`src/rtl/fetch_issue_unit.sv`:
```
// fetch_issue_unit
//   Producer end of the fetch-to-decode interface. Buffers up to two aligned
//   4-instruction fetch blocks in a two-entry ring and serialises them, one
//   instruction per cycle, onto the decode input bus. Each issued instruction
//   gets a unique major ID from a free-running counter.
//
// Ports
//   clock_i, reset_i          clock / asynchronous active-low reset
//   flush_i                   discard buffered and pending instructions
//   stall_i                   decode stall; issue outputs hold while high
//   blockValid_i/blockReady_o fetch block handshake
//   block_i                   four instruction words, word 0 in bits [0:31]
//   blockAddress_i            address of first valid word ([60:61] = slot)
//   blockIs64Bit_i, blockPid_i, blockTid_i   per-block attributes
//   enable_o ... instructionMajId_o          registered issue bus
//
// Bit numbering follows the POWER convention: bit 0 is the MSB.
module fetch_issue_unit #(
  parameter int addressWidth            = 64,
  parameter int instructionWidth        = 32,
  parameter int PidSize                 = 20,
  parameter int TidSize                 = 16,
  parameter int instructionCounterWidth = 64,
  parameter int blockInsts              = 4
) (
  input  logic                                      clock_i,
  input  logic                                      reset_i,
  input  logic                                      flush_i,
  input  logic                                      stall_i,
  input  logic                                      blockValid_i,
  output logic                                      blockReady_o,
  input  logic [0:blockInsts*instructionWidth-1]    block_i,
  input  logic [0:addressWidth-1]                   blockAddress_i,
  input  logic                                      blockIs64Bit_i,
  input  logic [PidSize-1:0]                        blockPid_i,
  input  logic [TidSize-1:0]                        blockTid_i,
  output logic                                      enable_o,
  output logic [0:instructionWidth-1]               instruction_o,
  output logic [0:addressWidth-1]                   instructionAddress_o,
  output logic                                      is64Bit_o,
  output logic [PidSize-1:0]                        instructionPid_o,
  output logic [TidSize-1:0]                        instructionTid_o,
  output logic [instructionCounterWidth-1:0]        instructionMajId_o
);

  localparam int BlkW  = blockInsts * instructionWidth;
  localparam int BaseW = addressWidth - 4;

  // Address bits [62:63] are byte offsets within a word and carry no meaning.
  logic unused_addr_bits;
  assign unused_addr_bits = ^blockAddress_i[addressWidth-2:addressWidth-1];

  // Slot payload: written on accept only, never needs a reset value.
  logic [0:BlkW-1]    slot_data_q [2];
  logic [0:BaseW-1]   slot_base_q [2];
  logic               slot_is64_q [2];
  logic [PidSize-1:0] slot_pid_q  [2];
  logic [TidSize-1:0] slot_tid_q  [2];

  // Control state.
  logic [1:0] slot_vld_q, slot_vld_d;
  logic [1:0] slot_idx_q [2];
  logic [1:0] slot_idx_d [2];
  logic       head_q, head_d;
  logic [instructionCounterWidth-1:0] cnt_q, cnt_d;

  // Registered issue bus.
  logic                               enable_q, enable_d;
  logic [0:instructionWidth-1]        instr_q, instr_d;
  logic [0:addressWidth-1]            addr_q, addr_d;
  logic                               is64_q, is64_d;
  logic [PidSize-1:0]                 pid_q, pid_d;
  logic [TidSize-1:0]                 tid_q, tid_d;
  logic [instructionCounterWidth-1:0] majid_q, majid_d;

  logic tail;
  logic accept;
  logic ready;

  function automatic logic [0:instructionWidth-1] pick_word(
    input logic [0:BlkW-1] blk,
    input logic [1:0]      idx
  );
    return blk[int'(idx)*instructionWidth +: instructionWidth];
  endfunction

  // The only valid slot is always the head (the head advances exactly when
  // its slot empties), so the tail is the head when it is free, else the
  // other slot.
  assign tail   = slot_vld_q[head_q] ? ~head_q : head_q;
  assign ready  = (slot_vld_q != 2'b11);
  assign accept = blockValid_i && ready && !flush_i;

  always_comb begin
    slot_vld_d = slot_vld_q;
    slot_idx_d = slot_idx_q;
    head_d     = head_q;
    cnt_d      = cnt_q;
    enable_d   = enable_q;
    instr_d    = instr_q;
    addr_d     = addr_q;
    is64_d     = is64_q;
    pid_d      = pid_q;
    tid_d      = tid_q;
    majid_d    = majid_q;

    if (flush_i) begin
      slot_vld_d = 2'b00;
      enable_d   = 1'b0;
    end else begin
      if (!stall_i) begin
        if (slot_vld_q[head_q]) begin
          enable_d = 1'b1;
          instr_d  = pick_word(slot_data_q[head_q], slot_idx_q[head_q]);
          addr_d   = {slot_base_q[head_q], slot_idx_q[head_q], 2'b00};
          is64_d   = slot_is64_q[head_q];
          pid_d    = slot_pid_q[head_q];
          tid_d    = slot_tid_q[head_q];
          majid_d  = cnt_q;
          cnt_d    = cnt_q + instructionCounterWidth'(1);
          slot_idx_d[head_q] = slot_idx_q[head_q] + 2'd1;
          // Last word of the block: retire the slot so the other one
          // issues on the very next edge.
          if (slot_idx_q[head_q] == 2'd3) begin
            slot_vld_d[head_q] = 1'b0;
            head_d             = ~head_q;
          end
        end else begin
          enable_d = 1'b0;
        end
      end
      // Accept targets the tail, which differs from the issuing head slot
      // whenever the head is valid, so these updates never collide.
      if (accept) begin
        slot_vld_d[tail] = 1'b1;
        slot_idx_d[tail] = blockAddress_i[addressWidth-4:addressWidth-3];
      end
    end
  end

  always_ff @(posedge clock_i or negedge reset_i) begin
    if (!reset_i) begin
      slot_vld_q    <= 2'b00;
      slot_idx_q[0] <= 2'd0;
      slot_idx_q[1] <= 2'd0;
      head_q        <= 1'b0;
      cnt_q         <= '0;
      enable_q      <= 1'b0;
      instr_q       <= '0;
      addr_q        <= '0;
      is64_q        <= 1'b0;
      pid_q         <= '0;
      tid_q         <= '0;
      majid_q       <= '0;
    end else begin
      slot_vld_q <= slot_vld_d;
      slot_idx_q <= slot_idx_d;
      head_q     <= head_d;
      cnt_q      <= cnt_d;
      enable_q   <= enable_d;
      instr_q    <= instr_d;
      addr_q     <= addr_d;
      is64_q     <= is64_d;
      pid_q      <= pid_d;
      tid_q      <= tid_d;
      majid_q    <= majid_d;
    end
  end

  always_ff @(posedge clock_i) begin
    if (accept) begin
      slot_data_q[tail] <= block_i;
      slot_base_q[tail] <= blockAddress_i[0:BaseW-1];
      slot_is64_q[tail] <= blockIs64Bit_i;
      slot_pid_q[tail]  <= blockPid_i;
      slot_tid_q[tail]  <= blockTid_i;
    end
  end

  assign blockReady_o         = ready;
  assign enable_o             = enable_q;
  assign instruction_o        = instr_q;
  assign instructionAddress_o = addr_q;
  assign is64Bit_o            = is64_q;
  assign instructionPid_o     = pid_q;
  assign instructionTid_o     = tid_q;
  assign instructionMajId_o   = majid_q;

endmodule

```
`config.mk`:
```
export PLATFORM = asap7
export DESIGN_NAME = fetch_issue_unit
export DESIGN_NICKNAME = d
export VERILOG_FILES = /design/src/rtl/fetch_issue_unit.sv
export SDC_FILE = /design/constraint.sdc
export NUM_CORES = 1
export LEC_CHECK = 0
export BUFFER_PORTS_ARGS = -buffer_cell BUFx2_ASAP7_75t_R
export CORE_UTILIZATION = 45
export CORNER = BC
export DETAILED_ROUTE_END_ITERATION = 7
export GPL_ROUTABILITY_DRIVEN = 0
export PLACE_DENSITY = 0.73
export SLEW_MARGIN = 20
export SYNTH_ARGS = -nofsm -noshare
export SYNTH_HDL_FRONTEND = slang
export SYNTH_SLANG_ARGS = --single-unit
```
`constraint.sdc`:
```
# times in ps, capacitances in fF
create_clock -name clock_i -period 760 [get_ports clock_i]
set_input_delay 152 -clock clock_i [delete_from_list [all_inputs] [get_ports clock_i]]
set_output_delay 152 -clock clock_i [all_outputs]
set_load 1 [all_outputs]
```
==> results of run 1 <==
==> per-stage QoR <==
stage	util, %	instances	area (um^2)	worst slack, ps	power [mW]
after floorplan	-	3571	461.7	394.0	4.861
after global placement	49.26	4079	487.4	244.2	5.294
after detailed placement	49.26	4079	487.4	244.3	5.315
after CTS	50.90	4150	503.6	239.0	6.355
after global routing	51.03	4154	504.9	213.8	6.551
final	51.03	4154	504.9	194.5	6.360
==> synth_stat cells, types with 8 or more instances <==
cell type / n
BUFx2: 241
XOR2x2: 19
AND2x2: 10
XNOR2x2: 18
AOI21x1: 15
AO21x1: 541
OAI21x1: 8
OR2x2: 11
DFFASRHQNx1: 267
OR3x1: 71
NOR2x1: 274
INVx1: 436
OA211x2: 250
OA21x2: 100
DFFHQNx1: 450
OR4x1: 59
AND3x1: 190
NAND2x1: 316
==> layer usage <==
layer | up-vias | GRT usage [%] | part of all wire, %
M7 | - | 0 | 0.039
M1 | 11640 | - | -
M5 | 4 | 2.895 | 4.4
M3 | 1981 | 21.01 | 47
M6 | 2 | 0 | 0
M4 | 340 | 3.304 | 12
M2 | 16950 | 25.69 | 37
==> critical path: cells and delay by family (launching register included) <==
kind                   cells  cell delay (ps)
buffers and inverters      4              230
AND/OR/NAND/NOR            1               28
flip-flops                 1              111
AO/OA/AOI/OAI              2               34
==> cell families (layout without fill, tap and decap cells) <==
family,Yosys count,count (layout)
AO/OA/AOI/OAI,922,922
XOR/XNOR,37,37
buffers and inverters,679,971
flip-flops,717,717
other,2,269
AND/OR/NAND/NOR,947,947
==> flip-flops by register name, summed over array words and instances (netlist names) <==
signal and cells:
slot_data_q 256, slot_base_q 120, cnt_q 64, instructionMajId_o 64
instructionAddress_o 62, slot_pid_q 40, instruction_o 32, slot_tid_q 32
instructionPid_o 20, instructionTid_o 16, slot_idx_q 4, slot_is64_q 2
slot_vld_q 2, enable_o 1, head_q 1, is64Bit_o 1
==> worst max path at each step <==
stage / endpoint / slack, ps / depth (start not counted)
final: instructionTid_o[6] / 195 / 7
after global placement: instruction_o[8] / 244 / 7
after floorplan: cnt_q[60] / 394 / 8
after detailed placement: instruction_o[20] / 244 / 7
after global routing: instructionAddress_o[11] / 214 / 7
after CTS: instruction_o[20] / 239 / 7
==> where the power goes <==
part	switching, mW	internal (mW)
Clock	0.531	0.536
Combinational	1.19	1.23
Sequential	0.367	2.50
Total	2.09	4.27
==> area by class of cell <==
class / count / area, um^2 / area share, %
Clock buffer: 53 / 14.00 / 2.772
Clock inverter: 18 / 2.187 / 0.4332
Inverter: 436 / 19.10 / 3.783
Multi-Input combinational cell: 1906 / 180.8 / 35.80
Sequential cell: 717 / 232.4 / 46.04
Tap cell: 291 / 8.486 / 1.681
Tie cell: 269 / 11.77 / 2.330
Timing Repair Buffer: 464 / 36.14 / 7.159
==> results by group, run 1 <==
Flow run
  – Max Cap Viol: 0

Setup path
  – Required time of the worst setup path: slightly above 800 ps
  – Worst Path Arrival: about 620 ps
  – Worst R2R Setup Slack: ~190 ps
  – Crit path from: head_q
  – Worst r2r src: head_q
  – Slowest cell on crit path: DFFASRHQNx1
  – Critical Path, Cell by Cell: INVx3 -> BUFx6f -> BUFx6f -> BUFx16f -> NAND2x1 -> OA211x2 -> AO21x1
  – CP max FO: 113
  – Startpoint Class: register
  – WS Path Type: register to register
  – Worst stage delay on the critical path: about 110 ps
  – Top cell by count, worst path: BUFx6f
  – Crit. End Element: register
  – Reg2Reg Depth: 7
  – Reg-to-reg critical path endpoint: instructionTid_o[6]

Clock tree
  – Clock Latency Late Sink: just under 80 ps
  – Post-CTS Hold Fix Bufs: 0
  – Root Driver: BUFx8
  – H-tree depth: 2
  – CTS tree: done
  – Clock buffer depth: 3
  – Clk slew on worst S/H paths: roughly 14 ps
  – Clk sink count: approximately 700
  – Setup bufs post-CTS: 0
  – Post-cts sizing count: 0
  – Number of CTS-inserted buffers: 39

Logic synthesis
  – Post-synthesis simple-gate area fraction: about a fifth
  – Synth area leader: DFFHQNx1
  – Mapped Area: roughly 450 um^2
  – Largest family of logic cells by synthesized area: compound AO/OA/AOI/OAI gates
  – Total number of yosys warnings: 1
  – Post-synthesis instance total: 3304
  – Cell variety after synth: 32
  – Yosys reg bits: slightly above 700
  – Top post-synthesis cells by area: DFFHQNx1 29%, DFFASRHQNx1 22%, AO21x1 11%
  – Complex-gate fraction of the synthesized area: between 20% and 30%
  – Fraction of the mapped netlist area in adder cells: 0%
  – XOR/XNOR Fraction of Synth Area: under 10%
  – Sequential area share after synthesis: 51.64%
  – Main flop type after synthesis: DFFHQNx1
  – Syn avg cell area: 0.1362 um^2
  – Post-synth ARST share: 37.24%
  – Top-area cell type share of the netlist area: 29.16%

Route
  – Post-route DRC violation count: 0
  – Routed len/inst: about 2.5 um
  – Final ANT Viol Nets: 0
  – DRT M2 WL: between 3000 and 4000 um
  – DR iter-0 viols: 652
  – Routed wl M4: ~1300 um
  – Routed vias/inst: 7.443
  – DRT Wirelength: about 10000 um
  – WL M3: ~4800 um
  – Via count: between 30000 and 40000
  – Drt pass-1 iters: 4

Timing
  – Final min period: 565.5 ps
  – Highest Clock Rate: roughly 1800 MHz
  – Fin. max-slew vios: 0
  – Final period utilization: between 70% and 80%
  – Setup Viol. Count Final: 0
  – Slew HR: 10.08%
  – Clock skew: around 11 ps
  – Worst Max-Slew Pin Slew: 287.7 ps
  – Hold Vio Cnt, Final: 0
  – RSZ-0062 raised after global routing: no
  – WHS: about 39 ps
  – Setup tns final: 0 ps

GRT
  – GRT Util Overall: 10.75%
  – Global-route wire length before repair: ~15000 um
  – Vias in the first global route: roughly 27000
  – Largest net degree at the start of global routing: about 130
  – Global route overflow: 0

Finish
  – Share of cells above drive strength 1: roughly a quarter
  – Area Growth Syn to Fin: 12.18%
  – Fillers: roughly 5000
  – Layout Nets: 4067
  – Leading cell type in the layout, fill and taps excluded: AO21x1
  – Ant diodes: 0
  – Most frequent cells in the layout: 540 x AO21x1, 450 x DFFHQNx1, 435 x INVx1, 431 x BUFx2, 315 x NAND2x1

Floorplan
  – Core ar.: around 990 um^2
  – Die X: ~34 um
  – Die area: about 0.0011 mm^2
  – Io pins: approximately 430
  – DIE HEIGHT: 33.63 um
  – Rows: approximately 120
  – Starting Density: a little under half

Worst hold path
  – Worst hold start: instructionAddress_o[61]
  – WHS Path Cells: 1
  – Hold EP: instructionAddress_o[61]
  – Hold Path Class: register to register

Power
  – Leakage: between 200 and 300 nW
  – Power Dens Cells: between 10000 and 15000 mW/mm^2
  – Max VDD drop: between 4000 and 5000 uV

Placement
  – Port Buffers: 428
  – Hpwl dp: around 6700 um

Run status
  – Outcome: completed
Power figures use the tool's default switching activity.
==> inputs of run 2 (changes only) <==
- clock period: 760 -> 572 ps (I/O delays scaled with it)
==> results by group, run 2 (synthesized netlist as in run 1, its figures left out) <==
Floorplan
  – Rows: 116 (unchanged)
  – DIE HEIGHT: 33.63 um (unchanged)
  – Die area: 0.001131 mm^2 (unchanged)
  – Core ar.: 989.4 um^2 (unchanged)
  – Starting Density: 45.49% (unchanged)
  – Io pins: 433 (unchanged)
  – Die X: 33.63 um (unchanged)

Route
  – DRT Wirelength: 10340 um (was 10370 um)
  – Via count: 30850 (was 30920)
  – DR iter-0 viols: 862 (was 652)
  – Routed vias/inst: 7.412 (was 7.443)
  – Routed len/inst: 2.483 um (was 2.497 um)
  – Final ANT Viol Nets: 0 (unchanged)
  – Drt pass-1 iters: 4 (unchanged)
  – Post-route DRC violation count: 0 (unchanged)

Run status
  – Outcome: completed (unchanged)

Timing
  – Highest Clock Rate: 2347 MHz (was 1768 MHz)
  – Slew HR: 18.03% (was 10.08%)
  – Clock skew: 9.084 ps (was 10.94 ps)
  – Final period utilization: 74.49% (was 74.41%)
  – RSZ-0062 raised after global routing: no (unchanged)
  – Final WS setup: 145.9 ps (was 194.5 ps)
  – Hold Vio Cnt, Final: 0 (unchanged)
  – Setup tns final: 0 ps (unchanged)
  – Final min period: 426.1 ps (was 565.5 ps)
  – Worst Max-Slew Pin Slew: 262.3 ps (was 287.7 ps)
  – Fin. max-slew vios: 0 (unchanged)
  – Setup Viol. Count Final: 0 (unchanged)

Setup path
  – Reg-to-reg critical path endpoint: instruction_o[8] (was instructionTid_o[6])
  – Startpoint Class: register (unchanged)
  – Reg2Reg Depth: 8 (was 7)
  – Worst Path Arrival: 494 ps (was 621 ps)
  – Crit. End Element: register (unchanged)
  – Required time of the worst setup path: 640 ps (was 816 ps)
  – Worst r2r src: head_q (unchanged)
  – CP max FO: 87 (was 113)
  – WS Path Type: register to register (unchanged)
  – Worst R2R Setup Slack: 146 ps (was 195 ps)

GRT
  – Global route overflow: 0 (unchanged)
  – Routing usage on M2: 25.17% (was 25.69%)
  – GR Util M4: 3.266% (was 3.304%)
  – GRT busiest layer: M2 (unchanged)
  – Largest net degree at the start of global routing: 138 (was 132)
  – GRT Util Overall: 10.61% (was 10.75%)
  – Vias in the first global route: 26930 (was 27180)
  – Global-route wire length before repair: 15220 um (was 15390 um)
  – Routing usage on M3: 20.91% (was 21.01%)

Placement
  – Hpwl dp: 6823 um (was 6729 um)
  – Post-Place Setup Slack: 128.8 ps (was 244.3 ps)
  – Post-placement cell area: 488.4 um^2 (was 487.4 um^2)
  – Port Buffers: 428 (unchanged)

Power
  – Power Dens Cells: 16640 mW/mm^2 (was 12600 mW/mm^2)
  – Total power draw: 8.413 mW (was 6.360 mW)
  – Leakage: 288.5 nW (was 288.1 nW)
  – Max VDD drop: 5971 uV (was 4837 uV)

Clock tree
  – Clk slew on worst S/H paths: 14 ps (about the same)
  – Root Driver: BUFx8 (unchanged)
  – Clock Latency Late Sink: 77 ps (was 78 ps)
  – Clock buffer depth: 3 (unchanged)
  – H-tree depth: 2 (unchanged)
  – Clk sink count: 717 (unchanged)
  – Setup bufs post-CTS: 0 (unchanged)
  – CTS tree: done (unchanged)
  – Post-CTS Hold Fix Bufs: 0 (unchanged)
  – Number of CTS-inserted buffers: 39 (unchanged)
  – Post-cts sizing count: 0 (unchanged)

Worst hold path
  – Worst hold start: instructionAddress_o[61] (unchanged)
  – WHS Path Cells: 1 (unchanged)
  – Hold Path Class: register to register (unchanged)
  – Hold EP: instructionAddress_o[61] (unchanged)

Finish
  – Finished Cell Area: 505.4 um^2 (was 504.9 um^2)
  – Top flop regs: slot_data_q: 256 flops, slot_base_q: 120 flops (unchanged)
  – Area Growth Syn to Fin: 12.30% (was 12.18%)
  – Layout Nets: 4074 (was 4067)
  – Share of cells above drive strength 1: 24.77% (was 24.62%)
  – Most frequent cells in the layout: 540 x AO21x1, 450 x DFFHQNx1, 435 x INVx1, 435 x BUFx2, 315 x NAND2x1 (was 540 x AO21x1, 450 x DFFHQNx1, 435 x INVx1, 431 x BUFx2, 315 x NAND2x1)
  – Max reg flops: 256 (unchanged)
  – Leading cell type in the layout, fill and taps excluded: AO21x1 (unchanged)
  – Ant diodes: 0 (unchanged)
  – Fillers: 4951 (was 5016)
  – Largest reg by FF count: slot_data_q (unchanged)

Flow run
  – Max Cap Viol: 0 (unchanged)
[run 2: area by class of cell]
| type | count | area, um^2 | share of cell area, % |
|---|---|---|---|
| clock buffers | 56 | 14.38 | 2.844 |
| clock inverters | 16 | 1.997 | 0.3952 |
| inverters | 436 | 19.10 | 3.779 |
| multi-input cells | 1906 | 180.8 | 35.76 |
| flip-flops and latches | 717 | 232.4 | 45.99 |
| well taps | 291 | 8.486 | 1.679 |
| tie cells | 269 | 11.77 | 2.328 |
| repair buffers | 471 | 36.52 | 7.226 |
[run 2: worst max path at each step]
stage,slack (ps),depth (start not counted),endpoint,start
after floorplan,244,8,cnt_q[60],flush_i
after global placement,131,7,instruction_o[6],head_q
after detailed placement,129,7,instruction_o[6],head_q
after CTS,144,7,instruction_o[17],head_q
after global routing,131,8,instruction_o[17],head_q
final,146,8,instruction_o[8],head_q
[run 2: worst max-delay path, stage by stage, from the launching register on]
cell,delay [ps]
DFFASRHQNx1,92
INVx3,56
BUFx6f,30
BUFx16f,38
AOI21x1,45
OA211x2,48
OR3x1,26
AND3x1,15
AO21x1,16
[run 2: where the power goes]
group | internal, mW | switching [mW]
sequential | 3.33 | 0.486
clock | 0.720 | 0.696
combinational | 1.60 | 1.58
total | 5.65 | 2.76
[run 2: layer usage]
metal / part of all wire, % / vias up / routed length [um]
M6: 0 / 0 / 0
M1: - / 11660 / -
M4: 12 / 347 / 1254
M7: 0 / - / 0
M2: 37 / 16840 / 3791
M5: 4.5 / 0 / 467
M3: 47 / 2002 / 4823
[run 2: through the flow]
| step | hold WS, ps | std cells | util [%] |
|---|---|---|---|
| after floorplan | 37.07 | 3571 | - |
| after global placement | 38.79 | 4088 | 49.37 |
| after detailed placement | 39.43 | 4088 | 49.37 |
| after CTS | 39.61 | 4160 | 51.02 |
| after global routing | 40.37 | 4162 | 51.09 |
| final | 39.38 | 4162 | 51.09 |
==> inputs of run 3 (changes only) <==
- clock period: 572 -> 440 ps (I/O delays scaled with it)
==> results by group, run 3 (synthesized netlist as in run 1, its figures left out) <==
Run status
  – Outcome: completed (unchanged)

Clock tree
  – Post-CTS Hold Fix Bufs: 0 (unchanged)
  – Clk sink count: 717 (unchanged)
  – Clk slew on worst S/H paths: 14 ps (about the same)
  – H-tree depth: 2 (unchanged)
  – Root Driver: BUFx8 (unchanged)
  – Post-cts sizing count: 0 (unchanged)
  – Clock buffer depth: 3 (unchanged)
  – CTS tree: done (unchanged)
  – Setup bufs post-CTS: 0 (unchanged)
  – Clock Latency Late Sink: 75 ps (was 77 ps)
  – Number of CTS-inserted buffers: 38 (was 39)

Floorplan
  – Die area: 0.001131 mm^2 (unchanged)
  – Io pins: 433 (unchanged)
  – Starting Density: 45.49% (unchanged)
  – Core ar.: 989.4 um^2 (unchanged)
  – Die X: 33.63 um (unchanged)
  – DIE HEIGHT: 33.63 um (unchanged)
  – Rows: 116 (unchanged)

Worst hold path
  – Hold Path Class: primary input to asynchronous set/reset pin (was register to register)

Finish
  – Non-Filler Instances: 4180 (was 4162)
  – Area Growth Syn to Fin: 12.50% (was 12.30%)
  – Storage element area: 232.4 um^2 (unchanged)
  – Leading cell type in the layout, fill and taps excluded: AO21x1 (unchanged)
  – Area of the multi-input gates: 180.8 um^2 (unchanged)
  – Largest reg by FF count: slot_data_q (unchanged)
  – Ant diodes: 0 (unchanged)
  – Final core area utilization: 51.18% (was 51.09%)
  – Layout Nets: 4096 (was 4074)
  – Max reg flops: 256 (unchanged)
  – Fillers: 5067 (was 4951)
  – Share of cells above drive strength 1: 25.12% (was 24.77%)
  – Top flop regs: slot_data_q: 256 flops, slot_base_q: 120 flops (unchanged)
  – Finished Cell Area: 506.3 um^2 (was 505.4 um^2)
  – Most frequent cells in the layout: 540 x AO21x1, 450 x DFFHQNx1, 435 x INVx1, 430 x BUFx2, 315 x NAND2x1 (was 540 x AO21x1, 450 x DFFHQNx1, 435 x INVx1, 435 x BUFx2, 315 x NAND2x1)

Route
  – Via count: 30830 (was 30850)
  – Post-route DRC violation count: 0 (unchanged)
  – Drt pass-1 iters: 4 (unchanged)
  – DR iter-0 viols: 697 (was 862)
  – DRT Wirelength: 10410 um (was 10340 um)
  – Routed len/inst: 2.489 um (was 2.483 um)
  – Routed vias/inst: 7.376 (was 7.412)
  – Final ANT Viol Nets: 0 (unchanged)

Placement
  – Hpwl dp: 7025 um (was 6823 um)
  – Placed Instances: 4112 (was 4088)
  – Post-Place Setup Slack: 98.70 ps (was 128.8 ps)
  – Port Buffers: 428 (unchanged)
  – Post-placement cell area: 491.0 um^2 (was 488.4 um^2)

Setup path
  – Worst r2r src: head_q (unchanged)
  – WS Path Type: register to register (unchanged)
  – Required time of the worst setup path: 495 ps (was 640 ps)
  – Crit. End Element: register (unchanged)
  – Startpoint Class: register (unchanged)
  – Top cell by count, worst path: BUFx6f
  – Reg2Reg Depth: 6 (was 8)
  – Critical Path, Cell by Cell: INVx3 -> BUFx6f -> BUFx6f -> NAND2x1 -> OA211x2 -> AO21x1 (was INVx3 -> BUFx6f -> BUFx16f -> AOI21x1 -> OA211x2 -> OR3x1 -> AND3x1 -> AO21x1)
  – Worst R2R Setup Slack: 86 ps (was 146 ps)
  – Slowest cell on crit path: DFFASRHQNx1 (unchanged)
  – Worst Path Arrival: 409 ps (was 494 ps)
  – Worst stage delay on the critical path: 59 ps (was 92 ps)
  – Reg-to-reg critical path endpoint: instructionTid_o[11] (was instruction_o[8])
  – CP max FO: 100 (was 87)

GRT
  – GRT Util Overall: 10.82% (was 10.61%)
  – Global-route wire length before repair: 15470 um (was 15220 um)
  – Largest net degree at the start of global routing: 114 (was 138)
  – Vias in the first global route: 27610 (was 26930)
  – Global route overflow: 0 (unchanged)

Timing
  – Worst Max-Slew Pin Slew: 271.8 ps (was 262.3 ps)
  – Final min period: 354.2 ps (was 426.1 ps)
  – Final period utilization: 80.51% (was 74.49%)
  – Fin. max-slew vios: 0 (unchanged)
  – Slew HR: 15.07% (was 18.03%)
  – RSZ-0062 raised after global routing: no (unchanged)
  – Setup tns final: 0 ps (unchanged)
  – Setup Viol. Count Final: 0 (unchanged)
  – Final WS setup: 85.77 ps (was 145.9 ps)
  – Highest Clock Rate: 2823 MHz (was 2347 MHz)
  – WHS: 22.27 ps (was 39.38 ps)
  – Clock skew: 8.505 ps (was 9.084 ps)
  – Hold Vio Cnt, Final: 0 (unchanged)

Power
  – Power Dens Cells: 21500 mW/mm^2 (was 16640 mW/mm^2)
  – Leakage: 289.9 nW (was 288.5 nW)
  – Max VDD drop: 6792 uV (was 5971 uV)
  – Total power draw: 10.89 mW (was 8.413 mW)

Flow run
  – Max Cap Viol: 0 (unchanged)
[run 3: cell count changes in the layout (fill, tap and decap cells not counted), moves of 2 or more]
cell,previous run,this run
BUFx16f,37,35
BUFx2,435,430
BUFx3,23,39
BUFx4,0,2
BUFx4f,4,8
BUFx6f,18,26
INVx5,5,2
[run 3: how the worst max path moves through the flow]
stage	from	endpoint	slack, ps
CTS	slot_vld_q[0]	blockReady_o	114
global route	head_q	slot_base_q[0][47]	104
detailed placement	flush_i	cnt_q[60]	99
global placement	flush_i	cnt_q[60]	102
floorplan	flush_i	cnt_q[60]	138
finish	head_q	instructionTid_o[11]	86
[run 3: final cells by class]
cell class,instances,area share [%]
clock buffers,55,2.761
clock inverters,12,0.2044
inverters,436,3.772
multi-input cells,1906,35.70
flip-flops and latches,717,45.91
well taps,291,1.676
tie cells,269,2.324
repair buffers,494,7.657
[run 3: routing by layer]
metal | wire length [um] | vias up | global-route usage [%]
M7 | 0 | - | 0
M4 | 1208 | 330 | 3.123
M2 | 3912 | 16910 | 25.97
M1 | - | 11700 | -
M3 | 4775 | 1901 | 21.09
M6 | 0 | 0 | 0
M5 | 509 | 0 | 3.054
[run 3: power breakdown]
part | leakage (nW) | switching (mW) | total [mW] | internal [mW]
clock | 14.4 | 0.871 | 1.77 | 0.894
combinational | 173 | 2.06 | 4.17 | 2.10
sequential | 102 | 0.628 | 4.95 | 4.33
total | 290 | 3.56 | 10.9 | 7.32
[run 3: worst max-delay path, delay by kind of cell, from the launching register on]
kind | cells | cell delay (ps)
flip-flops | 1 | 59
AO/OA/AOI/OAI | 2 | 36
buffers and inverters | 3 | 88
AND/OR/NAND/NOR | 1 | 40
